## src/rtl/hc595_pkg.sv

```systemverilog
// Shared types and helpers for the 74HC595 chain driver.
package hc595_pkg;

    typedef enum logic [1:0] {
        IDLE,
        SHIFT,
        LATCH
    } state_e;

    localparam int PWM_W = 4;

    // Counter width that never collapses to zero bits.
    function automatic int clog2_min1(input int value);
        return (value <= 2) ? 1 : $clog2(value);
    endfunction

endpackage

```

## src/rtl/hc595_bit_timer.sv

```systemverilog
// Half-period divider for the shift clock: owns div_cnt and the shcp phase,
// and strobes the end of each half-period and of each full bit.
module hc595_bit_timer
    import hc595_pkg::*;
#(
    parameter int CLK_DIV = 2
) (
    input  logic i_clk,
    input  logic i_rst,
    input  logic i_clr,
    input  logic i_run,
    input  logic i_shift,
    output logic o_phase,
    output logic o_phase_end,
    output logic o_bit_end
);

    localparam int DIV_W = clog2_min1(CLK_DIV);
    localparam logic [DIV_W-1:0] DIV_LAST = DIV_W'(CLK_DIV - 1);

    logic [DIV_W-1:0] r_div_cnt;
    logic             r_phase;

    assign o_phase     = r_phase;
    assign o_phase_end = (r_div_cnt == DIV_LAST);
    assign o_bit_end   = o_phase_end && r_phase;

    // Phase only toggles while shifting so LATCH leaves shcp low.
    always_ff @(posedge i_clk or posedge i_rst) begin
        if (i_rst) begin
            r_div_cnt <= '0;
            r_phase   <= 1'b0;
        end else if (i_clr) begin
            r_div_cnt <= '0;
            r_phase   <= 1'b0;
        end else if (i_run) begin
            r_div_cnt <= o_phase_end ? '0 : r_div_cnt + DIV_W'(1);
            if (i_shift && o_phase_end) begin
                r_phase <= ~r_phase;
            end
        end
    end

endmodule

```

## src/rtl/hc595_chain_driver.sv

```systemverilog
// Serial driver for a cascade of N_CHIPS 74HC595s with valid/ready input.
// Optional macro HC595_PWM_DIM_EN adds a brightness input driving PWM on oe.
module hc595_chain_driver
    import hc595_pkg::*;
#(
    parameter int N_CHIPS   = 2,
    parameter int CLK_DIV   = 2,
    parameter bit MSB_FIRST = 1'b1
) (
    input  logic                   sys_clk,
    input  logic                   sys_rst,
`ifdef HC595_PWM_DIM_EN
    input  logic [PWM_W-1:0]       brightness,
`endif
    input  logic [8*N_CHIPS-1:0]   data_in,
    input  logic                   data_valid,
    output logic                   data_ready,
    output logic                   ds,
    output logic                   shcp,
    output logic                   stcp,
    output logic                   oe
);

    localparam int W     = 8 * N_CHIPS;
    localparam int BIT_W = clog2_min1(W);
    localparam logic [BIT_W-1:0] BIT_LAST = BIT_W'(W - 1);

    state_e           r_state, w_state_d;
    logic [W-1:0]     r_shift, w_shift_d, w_shifted;
    logic [BIT_W-1:0] r_bit_cnt, w_bit_cnt_d;
    logic             r_ds, w_ds_d;
    logic             r_stcp, r_ready, r_oe, w_oe_d;
    logic             r_latched, w_latched_d;
    logic             w_accept, w_last_bit;
    logic             w_phase, w_phase_end, w_bit_end;

    assign w_accept   = (r_state == IDLE) && data_valid && r_ready;
    assign w_last_bit = (r_bit_cnt == BIT_LAST);
    assign w_shifted  = MSB_FIRST ? {r_shift[W-2:0], 1'b0} : {1'b0, r_shift[W-1:1]};

    hc595_bit_timer #(
        .CLK_DIV (CLK_DIV)
    ) u_bit_timer (
        .i_clk       (sys_clk),
        .i_rst       (sys_rst),
        .i_clr       (w_accept),
        .i_run       (r_state != IDLE),
        .i_shift     (r_state == SHIFT),
        .o_phase     (w_phase),
        .o_phase_end (w_phase_end),
        .o_bit_end   (w_bit_end)
    );

    always_comb begin
        w_state_d   = r_state;
        w_shift_d   = r_shift;
        w_bit_cnt_d = r_bit_cnt;
        w_ds_d      = r_ds;
        w_latched_d = r_latched;
        unique case (r_state)
            IDLE: begin
                if (w_accept) begin
                    w_state_d   = SHIFT;
                    w_shift_d   = data_in;
                    w_bit_cnt_d = '0;
                    w_ds_d      = MSB_FIRST ? data_in[W-1] : data_in[0];
                end
            end
            SHIFT: begin
                if (w_bit_end) begin
                    if (w_last_bit) begin
                        // ds keeps the final bit through LATCH.
                        w_state_d = LATCH;
                    end else begin
                        w_bit_cnt_d = r_bit_cnt + BIT_W'(1);
                        w_shift_d   = w_shifted;
                        w_ds_d      = MSB_FIRST ? w_shifted[W-1] : w_shifted[0];
                    end
                end
            end
            LATCH: begin
                if (w_phase_end) begin
                    w_state_d   = IDLE;
                    w_latched_d = 1'b1;
                end
            end
            default: w_state_d = IDLE;
        endcase
    end

`ifdef HC595_PWM_DIM_EN
    logic [PWM_W-1:0] r_pwm_cnt;

    always_ff @(posedge sys_clk or posedge sys_rst) begin
        if (sys_rst) begin
            r_pwm_cnt <= '0;
        end else begin
            r_pwm_cnt <= r_pwm_cnt + PWM_W'(1);
        end
    end

    always_comb begin
        w_oe_d = ~(w_latched_d && (r_pwm_cnt < brightness));
    end
`else
    always_comb begin
        w_oe_d = ~w_latched_d;
    end
`endif

    always_ff @(posedge sys_clk or posedge sys_rst) begin
        if (sys_rst) begin
            r_state   <= IDLE;
            r_shift   <= '0;
            r_bit_cnt <= '0;
            r_ds      <= 1'b0;
            r_stcp    <= 1'b0;
            r_ready   <= 1'b0;
            r_latched <= 1'b0;
            r_oe      <= 1'b1;
        end else begin
            r_state   <= w_state_d;
            r_shift   <= w_shift_d;
            r_bit_cnt <= w_bit_cnt_d;
            r_ds      <= w_ds_d;
            r_stcp    <= (w_state_d == LATCH);
            r_ready   <= (w_state_d == IDLE);
            r_latched <= w_latched_d;
            r_oe      <= w_oe_d;
        end
    end

    assign data_ready = r_ready;
    assign ds         = r_ds;
    assign shcp       = w_phase;
    assign stcp       = r_stcp;
    assign oe         = r_oe;

endmodule
```

## config.mk

```make
export PLATFORM = ihp-sg13g2
export DESIGN_NAME = hc595_chain_driver
export DESIGN_NICKNAME = d
export VERILOG_FILES = /design/src/rtl/hc595_pkg.sv /design/src/rtl/hc595_bit_timer.sv /design/src/rtl/hc595_chain_driver.sv
export SDC_FILE = /design/constraint.sdc
export NUM_CORES = 1
export LEC_CHECK = 0
export BUFFER_PORTS_ARGS = -buffer_cell sg13g2_buf_2
export CELL_PAD_IN_SITES_DETAIL_PLACEMENT = 0
export CELL_PAD_IN_SITES_GLOBAL_PLACEMENT = 1
export CORE_MARGIN = 30
export CORE_UTILIZATION = 45
export CTS_BUF_LIST = sg13g2_buf_4
export DETAILED_ROUTE_END_ITERATION = 8
export PLACE_DENSITY_LB_ADDON = 0.1
export RECOVER_POWER = 50
export SLEW_MARGIN = 0
export SYNTH_ARGS = -nofsm -noshare
export SYNTH_HDL_FRONTEND = slang
export SYNTH_SLANG_ARGS = --single-unit
```

## constraint.sdc

```tcl
create_clock -name sys_clk -period 1.2 [get_ports sys_clk]
set_clock_uncertainty 0.1 [all_clocks]
set_input_delay 0.24 -clock sys_clk [delete_from_list [all_inputs] [get_ports sys_clk]]
set_output_delay 0.24 -clock sys_clk [all_outputs]
set_load 0.01 [all_outputs]
```

# Word level (Yosys, flattened, before mapping)

Cells that the tools add are included.

Register bits: 28
Input bits: 19
Output and inout port bits: 5
Logic and storage cells: 58

Add/sub/neg operators: 2
Equal/unequal tests: 7
Multiplexer cells: 25
Bitwise logic cells: 2
Reduce and logical (&&, ||, !) cells: 12

Operator list:

| operator              | number |
|---|---|
| $mux W15              | 3 |
| $pmux W15 S2          | 1 |
| $mux W4               | 3 |
| $mux W1               | 11 |
| $mux W2               | 4 |
| $pmux W4 S2           | 1 |
| $reduce_bool A2 Y1    | 4 |
| $pmux W2 S3           | 1 |
| $add A4 B1 Y4 const B | 1 |
| $eq A2 B2 Y1 const B  | 2 |
| $eq A4 B4 Y1 const B  | 1 |
| $logic_and A1 B1 Y1   | 4 |
| $logic_not A2 Y1      | 2 |
| $ne A2 B2 Y1 const B  | 2 |
| $reduce_and A4 Y1     | 1 |
| $eq A2 B1 Y1 const B  | 1 |
| $ne A2 B1 Y1 const B  | 1 |
| $not A1 Y1            | 2 |
| $pmux W1 S2           | 1 |
| $reduce_and A2 Y1     | 1 |
| $add A1 B1 Y1 const B | 1 |

# Depth between registers and ports, before layout

Gate-level depths: netlist (run 1).

Word-level depth: 6
Mapped depth: 6
Gate-level depth less buffers: 4

# Cells and area by module

A second synthesis (run 1) with hierarchy kept.

Cell total of the unflattened synthesis: 106
Area, all modules: 2389.6 µm²

Modules (own cells, without submodules):

| module             | times used | cells an instance | area an instance (µm²) |
|---|---|---|---|
| hc595_chain_driver | 1          | 96                | 2211.8 |
| hc595_bit_timer    | 1          | 10                | 177.8 |

# Worst setup path before layout (run 1)

OpenSTA, ideal clock, no wires.

Path type: register to register
Start point: register r_state[1]
End point: register r_shift[1]
Arrival time: 868 ps
Path slack: 111 ps
Cell stages (with the launch flop): 7
Path buffers: 2
Clock period less this slack: 1089 ps
Path through: dfrbpq_1 -> nand2b_2 -> nor2_2 -> a21o_2 -> buf_8 -> buf_16 -> mux2_1

Word-level cells in the longest chain between the ends: 5
Elaborated cells on any way between the ends: 10
Those cells by class: eq/ne (4); mux (1); reduce/logical (5)

Ends and longest elaborated chain:

| element                          | RTL line                                           | source |
|---|---|---|
| start: declaration               | hc595_chain_driver.sv:28                           | `state_e r_state, w_state_d;` |
| start signal: assignment         | hc595_chain_driver.sv:122                          | `r_state <= w_state_d;` |
| $logic_not A2 Y1                 | hc595_chain_driver.sv:37, hc595_chain_driver.sv:60 |  |
| $logic_and A1 B1 Y1 (2 in a row) | hc595_chain_driver.sv:37                           | `assign w_accept = (r_state == IDLE) && data_valid && r_ready;` |
| $ne A2 B1 Y1 (no line)           | n/a                                                |  |
| $reduce_and A4 Y1 (no line)      | n/a                                                |  |
| end signal: assignment           | hc595_chain_driver.sv:123                          | `r_shift <= w_shift_d;` |
| end: declaration                 | hc595_chain_driver.sv:29                           | `logic [W-1:0] r_shift, w_shift_d, w_shifted;` |

Parallel ways exist; a longest one is shown, timed or not.
A chain may end at the register's enable or synchronous reset.

# Final worst setup path (run 1)

Start point: register r_state[1]
End point: register r_shift[13]

Same word-level chain as after synthesis.

==> results.txt, run 1 <==
DR vias/cell -> 5.99
DP Area -> 2630 sq um
CTS tree -> done
DR WL Metal4 -> 23 microns
PortBufs -> 23
# rows -> 19
Final Cycle Share -> 90.9%
DP Cell Count -> 138
largest cells by area after synthesis -> dfrbpq_1, mux2_1, o21ai_1
Mapped Cells -> 106
WL Metal3 -> 1770 microns
clk sinks -> 27
DRT Metal2 WL -> 2000 microns
Core ar. -> 5170 sq um
Setup violations, final -> 0
Synth Cell Area -> 2370 sq um
routed wire length -> 3800 microns
Pwr per Cell Area -> 1280 nW/um^2
Leak -> 168 nW
# nets final -> 164
Final Max Slew Viols -> 0
grt Metal4 use -> 0%
initial antenna violation count -> 0
mean area per synthesized cell -> 22.4 sq um
antenna diode count -> 0
post-synthesis cell type count -> 26
critical path data required time -> 1.18 ns
status -> finished, final reports clean
Critical Path AT -> 1.07 ns
Hold Path Class -> in2reg
global routing's busiest layer -> Metal2
RSZ-0062 raised after global routing -> no
most frequent cells in the layout -> mux2_1, dfrbpq_1, buf_2, buf_1, inv_1
DR WL/cell -> 26.4 microns
CP max FO -> 7
postcts setup bufs -> 0
syn nets -> 125
die width -> 133 microns
delay of the slowest cell on the worst path -> 0.21 ns
worst slew pin tran -> 0.233 ns
Area Growth Syn to Fin -> 13.8%
initial core utilization -> 45.9%
area leader, netlist -> dfrbpq_1
die area -> 17,600 sq um
Top delay family on crit path -> multiplexers
f_max -> 917 MHz
Max Cap Violations -> 0
DR vias -> 863
Vert. Die Dim -> 133 microns
Final Hold Vio Count -> 0
setup_tns -> 0 ns
worst skew pair latency -> 0.20 ns
CP endpoint kind -> register
layout cell share with drive strength beyond 1 -> 25.7%
max-fanout violation count -> 0
DPL Wire Length -> 2980 microns
tapcell count -> 0
Routability Congestion -> 0.485
number of CTS-inserted buffers -> 5
clk buf depth -> 2
1st-pass router iterations -> 4
grt ovf -> 0
Crit Path Category -> reg2reg
Critical Path Start -> r_state[1]
Root Driver -> buf_4
register area share after synthesis -> 55.8%
non-filler cells, final -> 144
DRT iter0 DRCs -> 32
first-pass GRT wire length -> 5930 microns
Antenna Nets Post-Route -> 0
Metal2 Usage GRT -> 7.29%
CP startpoint kind -> register
post-route cell area -> 2700 sq um
RR Startpoint -> r_state[1]
Seq cells post-synth -> 27
# resized after CTS -> 0
GR Util All Layers -> 3.09%
commonest non-fill, non-tap cell in the layout -> mux2_1
vias in the first global route -> 983
maximum VDD drop -> 0.00542 V
synth warn -> 1
Final Util -> 52.2%
Synth top area share -> 55.8%
global routing usage on Metal3 -> 5.29%
largest net degree at the start of global routing -> 9
Max stage delay cell, worst path -> dfrbpq_1
hold_sp -> data_in[0]
Relative slew margins -> 90.7%
hold buffer count at CTS -> 0
htree depth -> 2
total power -> 0.00345 W
fin crit period -> 1.09 ns
I/O Pins -> 24
number of remaining DRC errors -> 0
clock-pin slew on the worst setup and hold paths -> 0.05 ns
Bufs and invs on worst path -> 2
crit-path cells -> nand2b_2, buf_2, buf_2, mux2_1, mux2_1
[layout make-up]
cell class,instances,area (sq um)
clock buffer,5,72.6
fill,301,2470
multi-input combinational,69,925
timing repair buffer,36,341
clock inverter,1,5.44
sequential,27,1320
inverter,6,32.7
[cell usage after synthesis]
cell / instances
nand4_1: 1
buf_8: 1
xor2_1: 1
a21o_2: 1
dfrbpq_1: 27
nor3_2: 1
nand2_1: 6
nand2b_2: 1
nor3_1: 1
nor2b_1: 2
buf_4: 1
nor2_1: 4
a22oi_1: 2
and3_1: 1
nand3_1: 4
a21o_1: 3
mux2_1: 30
buf_1: 1
nor2_2: 1
or2_1: 1
o21ai_1: 6
and2_1: 1
inv_1: 6
buf_16: 1
nand2b_1: 1
a21oi_1: 1
[final timing paths]
kind	end	slack, ns	depth (start not counted)
worst min register to register	oe	0.19	1
max in group asynchronous	r_shift[1]	0.46	3
worst max-delay path	r_shift[13]	0.11	5
worst min-delay path	r_shift[0]	0.12	3
worst max register to register	r_shift[13]	0.11	5
min in group asynchronous	r_shift[6]	0.24	2
[cells by family (layout without fill, tap and decap cells)]
kind of cell           Yosys count  after routing  share of synthesized area, %
AO/OA/AOI/OAI                   13             13                          5.81
XOR/XNOR                         1              1                         0.612
buffers and inverters           10             48                          5.20
flip-flops                      27             27                          55.8
multiplexers                    30             30                          23.0
AND/OR/NAND/NOR                 25             25                          9.64
[per-layer routing]
metal / share of wire [%] / vias to the layer above
Metal5: 0 / -
Metal4: 0.61 / 0
Metal3: 47 / 4
Metal2: 53 / 392
Metal1: - / 467
[report_power, final]
| part | switching [W] | internal (W) |
|---|---|---|
| clock | 0.000180 | 0.000157 |
| combinational | 0.000449 | 0.000731 |
| sequential | 0.000145 | 0.00179 |
[flip-flops by register name (all words and copies together) (netlist names)]
signal and flops:
data_ready 1, ds 1, oe 1, r_bit_cnt 4, r_latched 1, r_shift 15, r_state 2, u_bit_timer.o_phase 1
u_bit_timer.o_phase_end 1
[tightest hold or removal path, delay by kind of cell]
kind,cells,cell delay [ns]
buffers and inverters,1,0.06
AND/OR/NAND/NOR,1,0.03
AO/OA/AOI/OAI,1,0.04
[stage by stage]
stage          hold WS [ns]  worst slack, ns
2_1_floorplan         0.160            0.111
3_3_place_gp          0.169           0.0858
3_5_place_dp          0.177           0.0550
4_1_cts               0.110           0.0943
5_1_grt               0.105           0.0433
6_report              0.117            0.109
(Power assumes the default switching activity.)
==> run 2: changes to the inputs <==
SYNTH_HIERARCHICAL = 1   (was not set)
==> run 2 against run 1 <==
Against the previous run:
- synthesized cell count unchanged
- die area rose by 0.42%
- wire length is 3.3% higher
- via count did not move
- maximum frequency is 3.3% lower
- clock-buffer cell count did not move
- register-to-register slack got worse by 0.04 ns
- final area increased by 3.9%
- synthesized area is 0.77% higher
- critical endpoint is now r_shift[14]
- largest cell class unchanged
- largest power group unchanged
==> results.txt, run 2 <==
DR WL/cell -> 26.2 microns (-0.79%)
setup_tns -> 0 ns (unchanged)
Setup violations, final -> 0 (unchanged)
Main synth FF type -> dfrbpq_1
delay of the slowest cell on the worst path -> 0.22 ns (about the same)
# rows -> 19 (unchanged)
DP Cell Count -> 144 (+4.3%)
Max Cap Violations -> 0 (unchanged)
Synth Cell Area -> 2390 sq um (+0.77%)
grt ovf -> 0 (unchanged)
first-pass GRT wire length -> 6220 microns (+4.9%)
Crit Path Category -> reg2reg
initial antenna violation count -> 0 (unchanged)
Pwr per Cell Area -> 1190 nW/um^2 (-7.0%)
DRT iter0 DRCs -> 42 (+31%)
worst slew pin tran -> 0.228 ns (-0.00565 ns)
maximum VDD drop -> 0.00673 V (+24%)
post-synthesis compound-gate area fraction -> 5.69% (-0.12 points)
largest cells by area after synthesis -> dfrbpq_1, mux2_1, mux2_2
Largest register FFs -> 15 (unchanged)
WL Metal3 -> 1560 microns (-12%)
die width -> 133 microns (+0.21%)
post-synthesis cell type count -> 28 (+7.7%)
f_max -> 887 MHz (-3.3%)
non-filler cells, final -> 150 (+4.2%)
DR vias/cell -> 5.75 (-4.0%)
Antenna Nets Post-Route -> 0 (unchanged)
Top Layer Used -> Metal4
Max stage delay cell, worst path -> dfrbpq_1
Routability Congestion -> 0.477 (-1.6%)
CTS tree -> done
Leak -> 167 nW (-0.12%)
fin crit period -> 1.13 ns (+0.0368 ns)
CP endpoint kind -> register
DRT Metal2 WL -> 2360 microns (+18%)
clk sinks -> 27 (unchanged)
Regs by FF count -> r_shift (15), r_bit_cnt (4), r_state (2)
largest family of logic cells by synthesized area -> multiplexers
register area share after synthesis -> 55.4% (-0.43 points)
routed wire length -> 3930 microns (+3.3%)
area leader, netlist -> dfrbpq_1
post-synthesis mux area share -> 24.9% (+2.0 points)
htree depth -> 2 (unchanged)
clock-pin slew on the worst setup and hold paths -> 0.05 ns (about the same)
I/O Pins -> 24 (unchanged)
worst skew pair latency -> 0.19 ns (about the same)
vias in the first global route -> 958 (-2.5%)
Relative slew margins -> 90.9% (+0.23 points)
Root Driver -> buf_4
CP startpoint kind -> register
Synth top area share -> 55.4% (-0.43 points)
tapcell count -> 0 (unchanged)
Area Growth Syn to Fin -> 17.4%
syn nets -> 125 (unchanged)
max-fanout violation count -> 0 (unchanged)
Final Max Slew Viols -> 0 (unchanged)
Mapped Cells -> 106 (unchanged)
number of remaining DRC errors -> 0 (unchanged)
die area -> 17,700 sq um (+0.42%)
count leader, synth -> dfrbpq_1
commonest non-fill, non-tap cell in the layout -> dfrbpq_1
Final Util -> 53.9% (+1.7 points)
status -> finished, final reports clean
DP Area -> 2710 sq um (+3.2%)
1st-pass router iterations -> 3 (-1)
Vert. Die Dim -> 133 microns (+0.21%)
critical path data required time -> 1.18 ns (about the same)
DR vias -> 863 (unchanged)
Final Cycle Share -> 94.0% (+3.1 points)
xor/xnor share of the synthesized area -> 0.607% (-0.0047 points)
CP max FO -> 8 (+1)
DR WL Metal4 -> 6 microns (-74%)
Final Hold Vio Count -> 0 (unchanged)
most frequent cells in the layout -> dfrbpq_1, buf_2, mux2_1, buf_1, mux2_2
Largest Register -> r_shift
# nets final -> 170 (+3.7%)
synth warn -> 4 (+3)
list of most frequent post-synthesis cells -> dfrbpq_1, mux2_1, mux2_2
antenna diode count -> 0 (unchanged)
post-route cell area -> 2810 sq um (+3.9%)
largest net degree at the start of global routing -> 9 (unchanged)
initial core utilization -> 45.9% (about the same)
hold slack -> 0.119 ns (+0.00160 ns)
mean area per synthesized cell -> 22.5 sq um (+0.77%)
Core ar. -> 5210 sq um (+0.67%)
FILL cells -> 287 (-4.7%)
Hold Path Class -> in2reg
crit-path cells -> inv_4, nand2_2, inv_8, and2_2, a21oi_2, buf_8, mux2_1
PortBufs -> 23 (unchanged)
clk buf depth -> 2 (unchanged)
simple-gate share of the synthesized area -> 9.79% (+0.15 points)
layout cell share with drive strength beyond 1 -> 31.3% (+5.6 points)
Seq cells post-synth -> 27 (unchanged)
DPL Wire Length -> 3270 microns (+9.7%)
GR Util All Layers -> 3.24% (+0.15 points)
number of CTS-inserted buffers -> 5 (unchanged)
RSZ-0062 raised after global routing -> no
Critical Path AT -> 1.10 ns (+0.03 ns)
run 2: cell count changes in the layout (fill, tap and decap cells not counted), moves of 4 or more:
cell and change:
buf_1 +5, nand2_1 -4, mux2_2 +8, mux2_1 -6
run 2: report_power, final:
| part | internal, W | switching (W) |
|---|---|---|
| clock | 0.000157 | 0.000179 |
| sequential | 0.00174 | 0.000135 |
| combinational | 0.000714 | 0.000406 |
| total | 0.00262 | 0.000720 |
run 2: timing repair:
action                                  4_1_cts  5_1_grt
resized for setup                             0        4
endpoints found under the hold margin         0        0
endpoints found under the setup margin        0       14
setup buffers                                 0        0
hold buffers                                  0        0
run 2: kinds of logic (layout without fill, tap and decap cells):
| group | Yosys count | after routing |
|---|---|---|
| multiplexers | 32 | 32 |
| AO/OA/AOI/OAI | 13 | 13 |
| AND/OR/NAND/NOR | 24 | 24 |
| flip-flops | 27 | 27 |
| XOR/XNOR | 1 | 1 |
| buffers and inverters | 9 | 53 |
run 2: area by class of cell:
| cell class | count | area [sq um] | share of cell area (%) |
|---|---|---|---|
| clock inverter | 1 | 5.44 | 0.194 |
| timing repair buffer | 40 | 368 | 13.1 |
| clock buffer | 5 | 72.6 | 2.59 |
| sequential | 27 | 1320 | 47.2 |
| inverter | 7 | 56.2 | 2.01 |
| multi-input combinational | 70 | 980 | 34.9 |
run 2: metrics by stage:
| stage | worst slack [ns] | power (W) |
|---|---|---|
| global route | 0.0162 | 0.00349 |
| detailed placement | 0.0289 | 0.00299 |
| floorplan | 0.0112 | 0.00272 |
| finish | 0.0723 | 0.00334 |
| global placement | 0.0582 | 0.00296 |
| CTS | 0.0317 | 0.00333 |
run 2: worst max-delay path, delay by kind of cell, from the launching register on:
family | cells | cell delay [ns]
flops | 1 | 0.22
buf+inv | 3 | 0.22
simple gates | 2 | 0.17
mux | 1 | 0.16
compound gates | 1 | 0.15
run 2: worst paths after layout:
| check | from | end | depth (start not counted) | slack, ns |
|---|---|---|---|---|
| max in group asynchronous | sys_rst | r_shift[2] | 3 | 0.47 |
| min reg2reg | r_latched | oe | 1 | 0.18 |
| min in group asynchronous | sys_rst | u_bit_timer/o_phase_end | 2 | 0.18 |
| min | data_in[0] | r_shift[0] | 3 | 0.12 |
| max | r_state[1] | r_shift[14] | 7 | 0.07 |
| max reg2reg | r_state[1] | r_shift[14] | 7 | 0.07 |
run 2: layer usage:
layer | GRT usage [%] | vias to the layer above
Metal4 | 0 | 0
Metal3 | 4.79 | 4
Metal5 | 0 | -
Metal1 | - | 493
Metal2 | 8.62 | 366
==> run 3: changes to the inputs <==
CORE_MARGIN = 20   (was 30)
SYNTH_HIERARCHICAL = not set   (was 1)
==> run 3 against run 2 <==
Against the previous run:
- clock power up 3%
- via count grew 0.58%
- die area is 28% lower
- setup slack better by 0.016 ns
- clock-buffer cell count unchanged
- non-clock buffer count shrank 1
- register-to-register slack better by 0.02 ns
- sequential power is 3% higher
- largest cell class unchanged
==> results.txt, run 3 (same netlist as run 1, synthesis figures left out) <==
status -> finished, final reports clean
non-filler cells, final -> 147 (-2.0%)
number of CTS-inserted buffers -> 5 (unchanged)
DRT iter0 DRCs -> 38 (-9.5%)
Max stage delay cell, worst path -> a21o_2
f_max -> 900 MHz (+1.5%)
CTS tree -> done
1st-pass router iterations -> 4 (+1)
clk buf depth -> 2 (unchanged)
antenna diode count -> 0 (unchanged)
routed wire length -> 3770 microns (-4.1%)
most frequent cells in the layout -> mux2_1, dfrbpq_1, buf_2, buf_1, inv_1
CP endpoint kind -> register
Relative slew margins -> 91.2% (+0.33 points)
Core ar. -> 4900 sq um (-5.9%)
CP startpoint kind -> register
Top delay family on crit path -> compound AO/OA/AOI/OAI gates
worst skew pair latency -> 0.19 ns (about the same)
# nets final -> 167 (-1.8%)
initial antenna violation count -> 0 (unchanged)
commonest non-fill, non-tap cell in the layout -> mux2_1
Final Hold Vio Count -> 0 (unchanged)
fin crit period -> 1.11 ns (-0.0163 ns)
max-fanout violation count -> 0 (unchanged)
worst slew pin tran -> 0.220 ns (-0.00829 ns)
Routability Congestion -> 0.491 (+2.9%)
I/O Pins -> 24 (unchanged)
postcts setup bufs -> 0 (unchanged)
grt ovf -> 0 (unchanged)
tapcell count -> 0 (unchanged)
# rows -> 18 (-1)
RSZ-0062 raised after global routing -> no
GR Util All Layers -> 4.57% (+1.3 points)
DR WL/cell -> 25.6 microns (-2.2%)
Area Growth Syn to Fin -> 14.7%
delay of the slowest cell on the worst path -> 0.25 ns (+0.03 ns)
WHS Path Cells -> 3 (unchanged)
Hold Path Class -> in2reg
# resized after CTS -> 0 (unchanged)
Largest register FFs -> 15 (unchanged)
CP max FO -> 7 (-1)
crit-path cells -> nand4_1, a21o_2, buf_8, mux2_1
Crit Path Category -> reg2reg
DR vias -> 868 (+0.58%)
Vert. Die Dim -> 113 microns (-15%)
largest net degree at the start of global routing -> 9 (unchanged)
layout cell share with drive strength beyond 1 -> 24.5% (-6.8 points)
first-pass GRT wire length -> 6240 microns (+0.35%)
htree depth -> 2 (unchanged)
Leak -> 154 nW (-8.0%)
die width -> 113 microns (-15%)
DP Cell Count -> 141 (-2.1%)
Setup violations, final -> 0 (unchanged)
Final Max Slew Viols -> 0 (unchanged)
clock-pin slew on the worst setup and hold paths -> 0.05 ns (about the same)
initial core utilization -> 48.4% (+2.5 points)
DR vias/cell -> 5.90 (+2.6%)
setup_tns -> 0 ns (unchanged)
DPL Wire Length -> 2930 microns (-11%)
maximum VDD drop -> 0.00587 V (-13%)
Root Driver -> buf_4
Antenna Nets Post-Route -> 0 (unchanged)
critical path depth -> 4 (-3)
Largest Register -> r_shift
Pwr per Cell Area -> 1270 nW/um^2 (+7.2%)
vias in the first global route -> 1,000 (+4.4%)
PortBufs -> 23 (unchanged)
Critical Path AT -> 1.09 ns (about the same)
FILL cells -> 255 (-11%)
Regs by FF count -> r_shift (15), r_bit_cnt (4), r_state (2)
R2R depth -> 4 (-3)
number of remaining DRC errors -> 0 (unchanged)
clk sinks -> 27 (unchanged)
Bufs and invs on worst path -> 1 (-2)
Max Cap Violations -> 0 (unchanged)
die area -> 12,700 sq um (-28%)
hold buffer count at CTS -> 0 (unchanged)
Final Cycle Share -> 92.6% (-1.4 points)
critical path data required time -> 1.18 ns (about the same)
run 3: cell types whose count changed in the layout (fill, tap and decap cells not counted), moves of 2 or more:
cell / before / now
mux2_2: 8 / 0
and2_1: 3 / 1
and4_1: 2 / 0
nor3_1: 3 / 1
nand2_1: 2 / 6
mux2_1: 24 / 30
nand3_1: 2 / 4
a22oi_1: 0 / 2
run 3: metal layers:
| metal | track usage [%] | vias up | wire (microns) |
|---|---|---|---|
| Metal5 | 0 | - | 0 |
| Metal4 | 0 | 0 | 11 |
| Metal3 | 7.47 | 4 | 1720 |
| Metal2 | 11.3 | 390 | 2040 |
| Metal1 | - | 474 | - |
run 3: power by group:
part | switching [W] | internal (W)
sequential | 0.000137 | 0.00179
combinational | 0.000464 | 0.000731
clock | 0.000188 | 0.000157
run 3: path summary, 6_finish.rpt:
check                                   from           to  slack [ns]
min in group asynchronous            sys_rst   r_shift[8]        0.29
worst max register to register  r_bit_cnt[2]  r_shift[14]        0.09
worst min-delay path              data_in[0]   r_shift[0]        0.12
worst max-delay path            r_bit_cnt[2]  r_shift[14]        0.09
worst min register to register     r_latched           oe        0.18
max in group asynchronous            sys_rst           oe        0.42
run 3: per-stage QoR:
stage | hold slack, ns | total power (W) | instance area (sq um) | util (%) | setup slack (ns)
after floorplan | 0.160 | 0.00291 | 2370 | - | 0.111
after global placement | 0.169 | 0.00312 | 2640 | 54.0 | 0.0658
after detailed placement | 0.175 | 0.00315 | 2640 | 54.0 | 0.0409
after CTS | 0.126 | 0.00350 | 2720 | 55.6 | 0.0557
after global routing | 0.139 | 0.00366 | 2720 | 55.5 | 0.0123
final | 0.122 | 0.00347 | 2720 | 55.5 | 0.0886
run 3: layout make-up:
cell class / instances / area, sq um / share of cell area [%]
flip-flops and latches: 27 / 1320 / 48.6
multi-input cells: 69 / 925 / 34.0
repair buffers: 39 / 361 / 13.3
clock buffers: 5 / 72.6 / 2.67
inverters: 6 / 32.7 / 1.20
clock inverters: 1 / 5.44 / 0.200
run 3: tightest hold or removal path: cells and delay by family:
| family | cells | cell delay, ns |
|---|---|---|
| buffers and inverters | 1 | 0.06 |
| AOI/OAI and AO/OA | 1 | 0.05 |
| and+or+nand+nor | 1 | 0.04 |
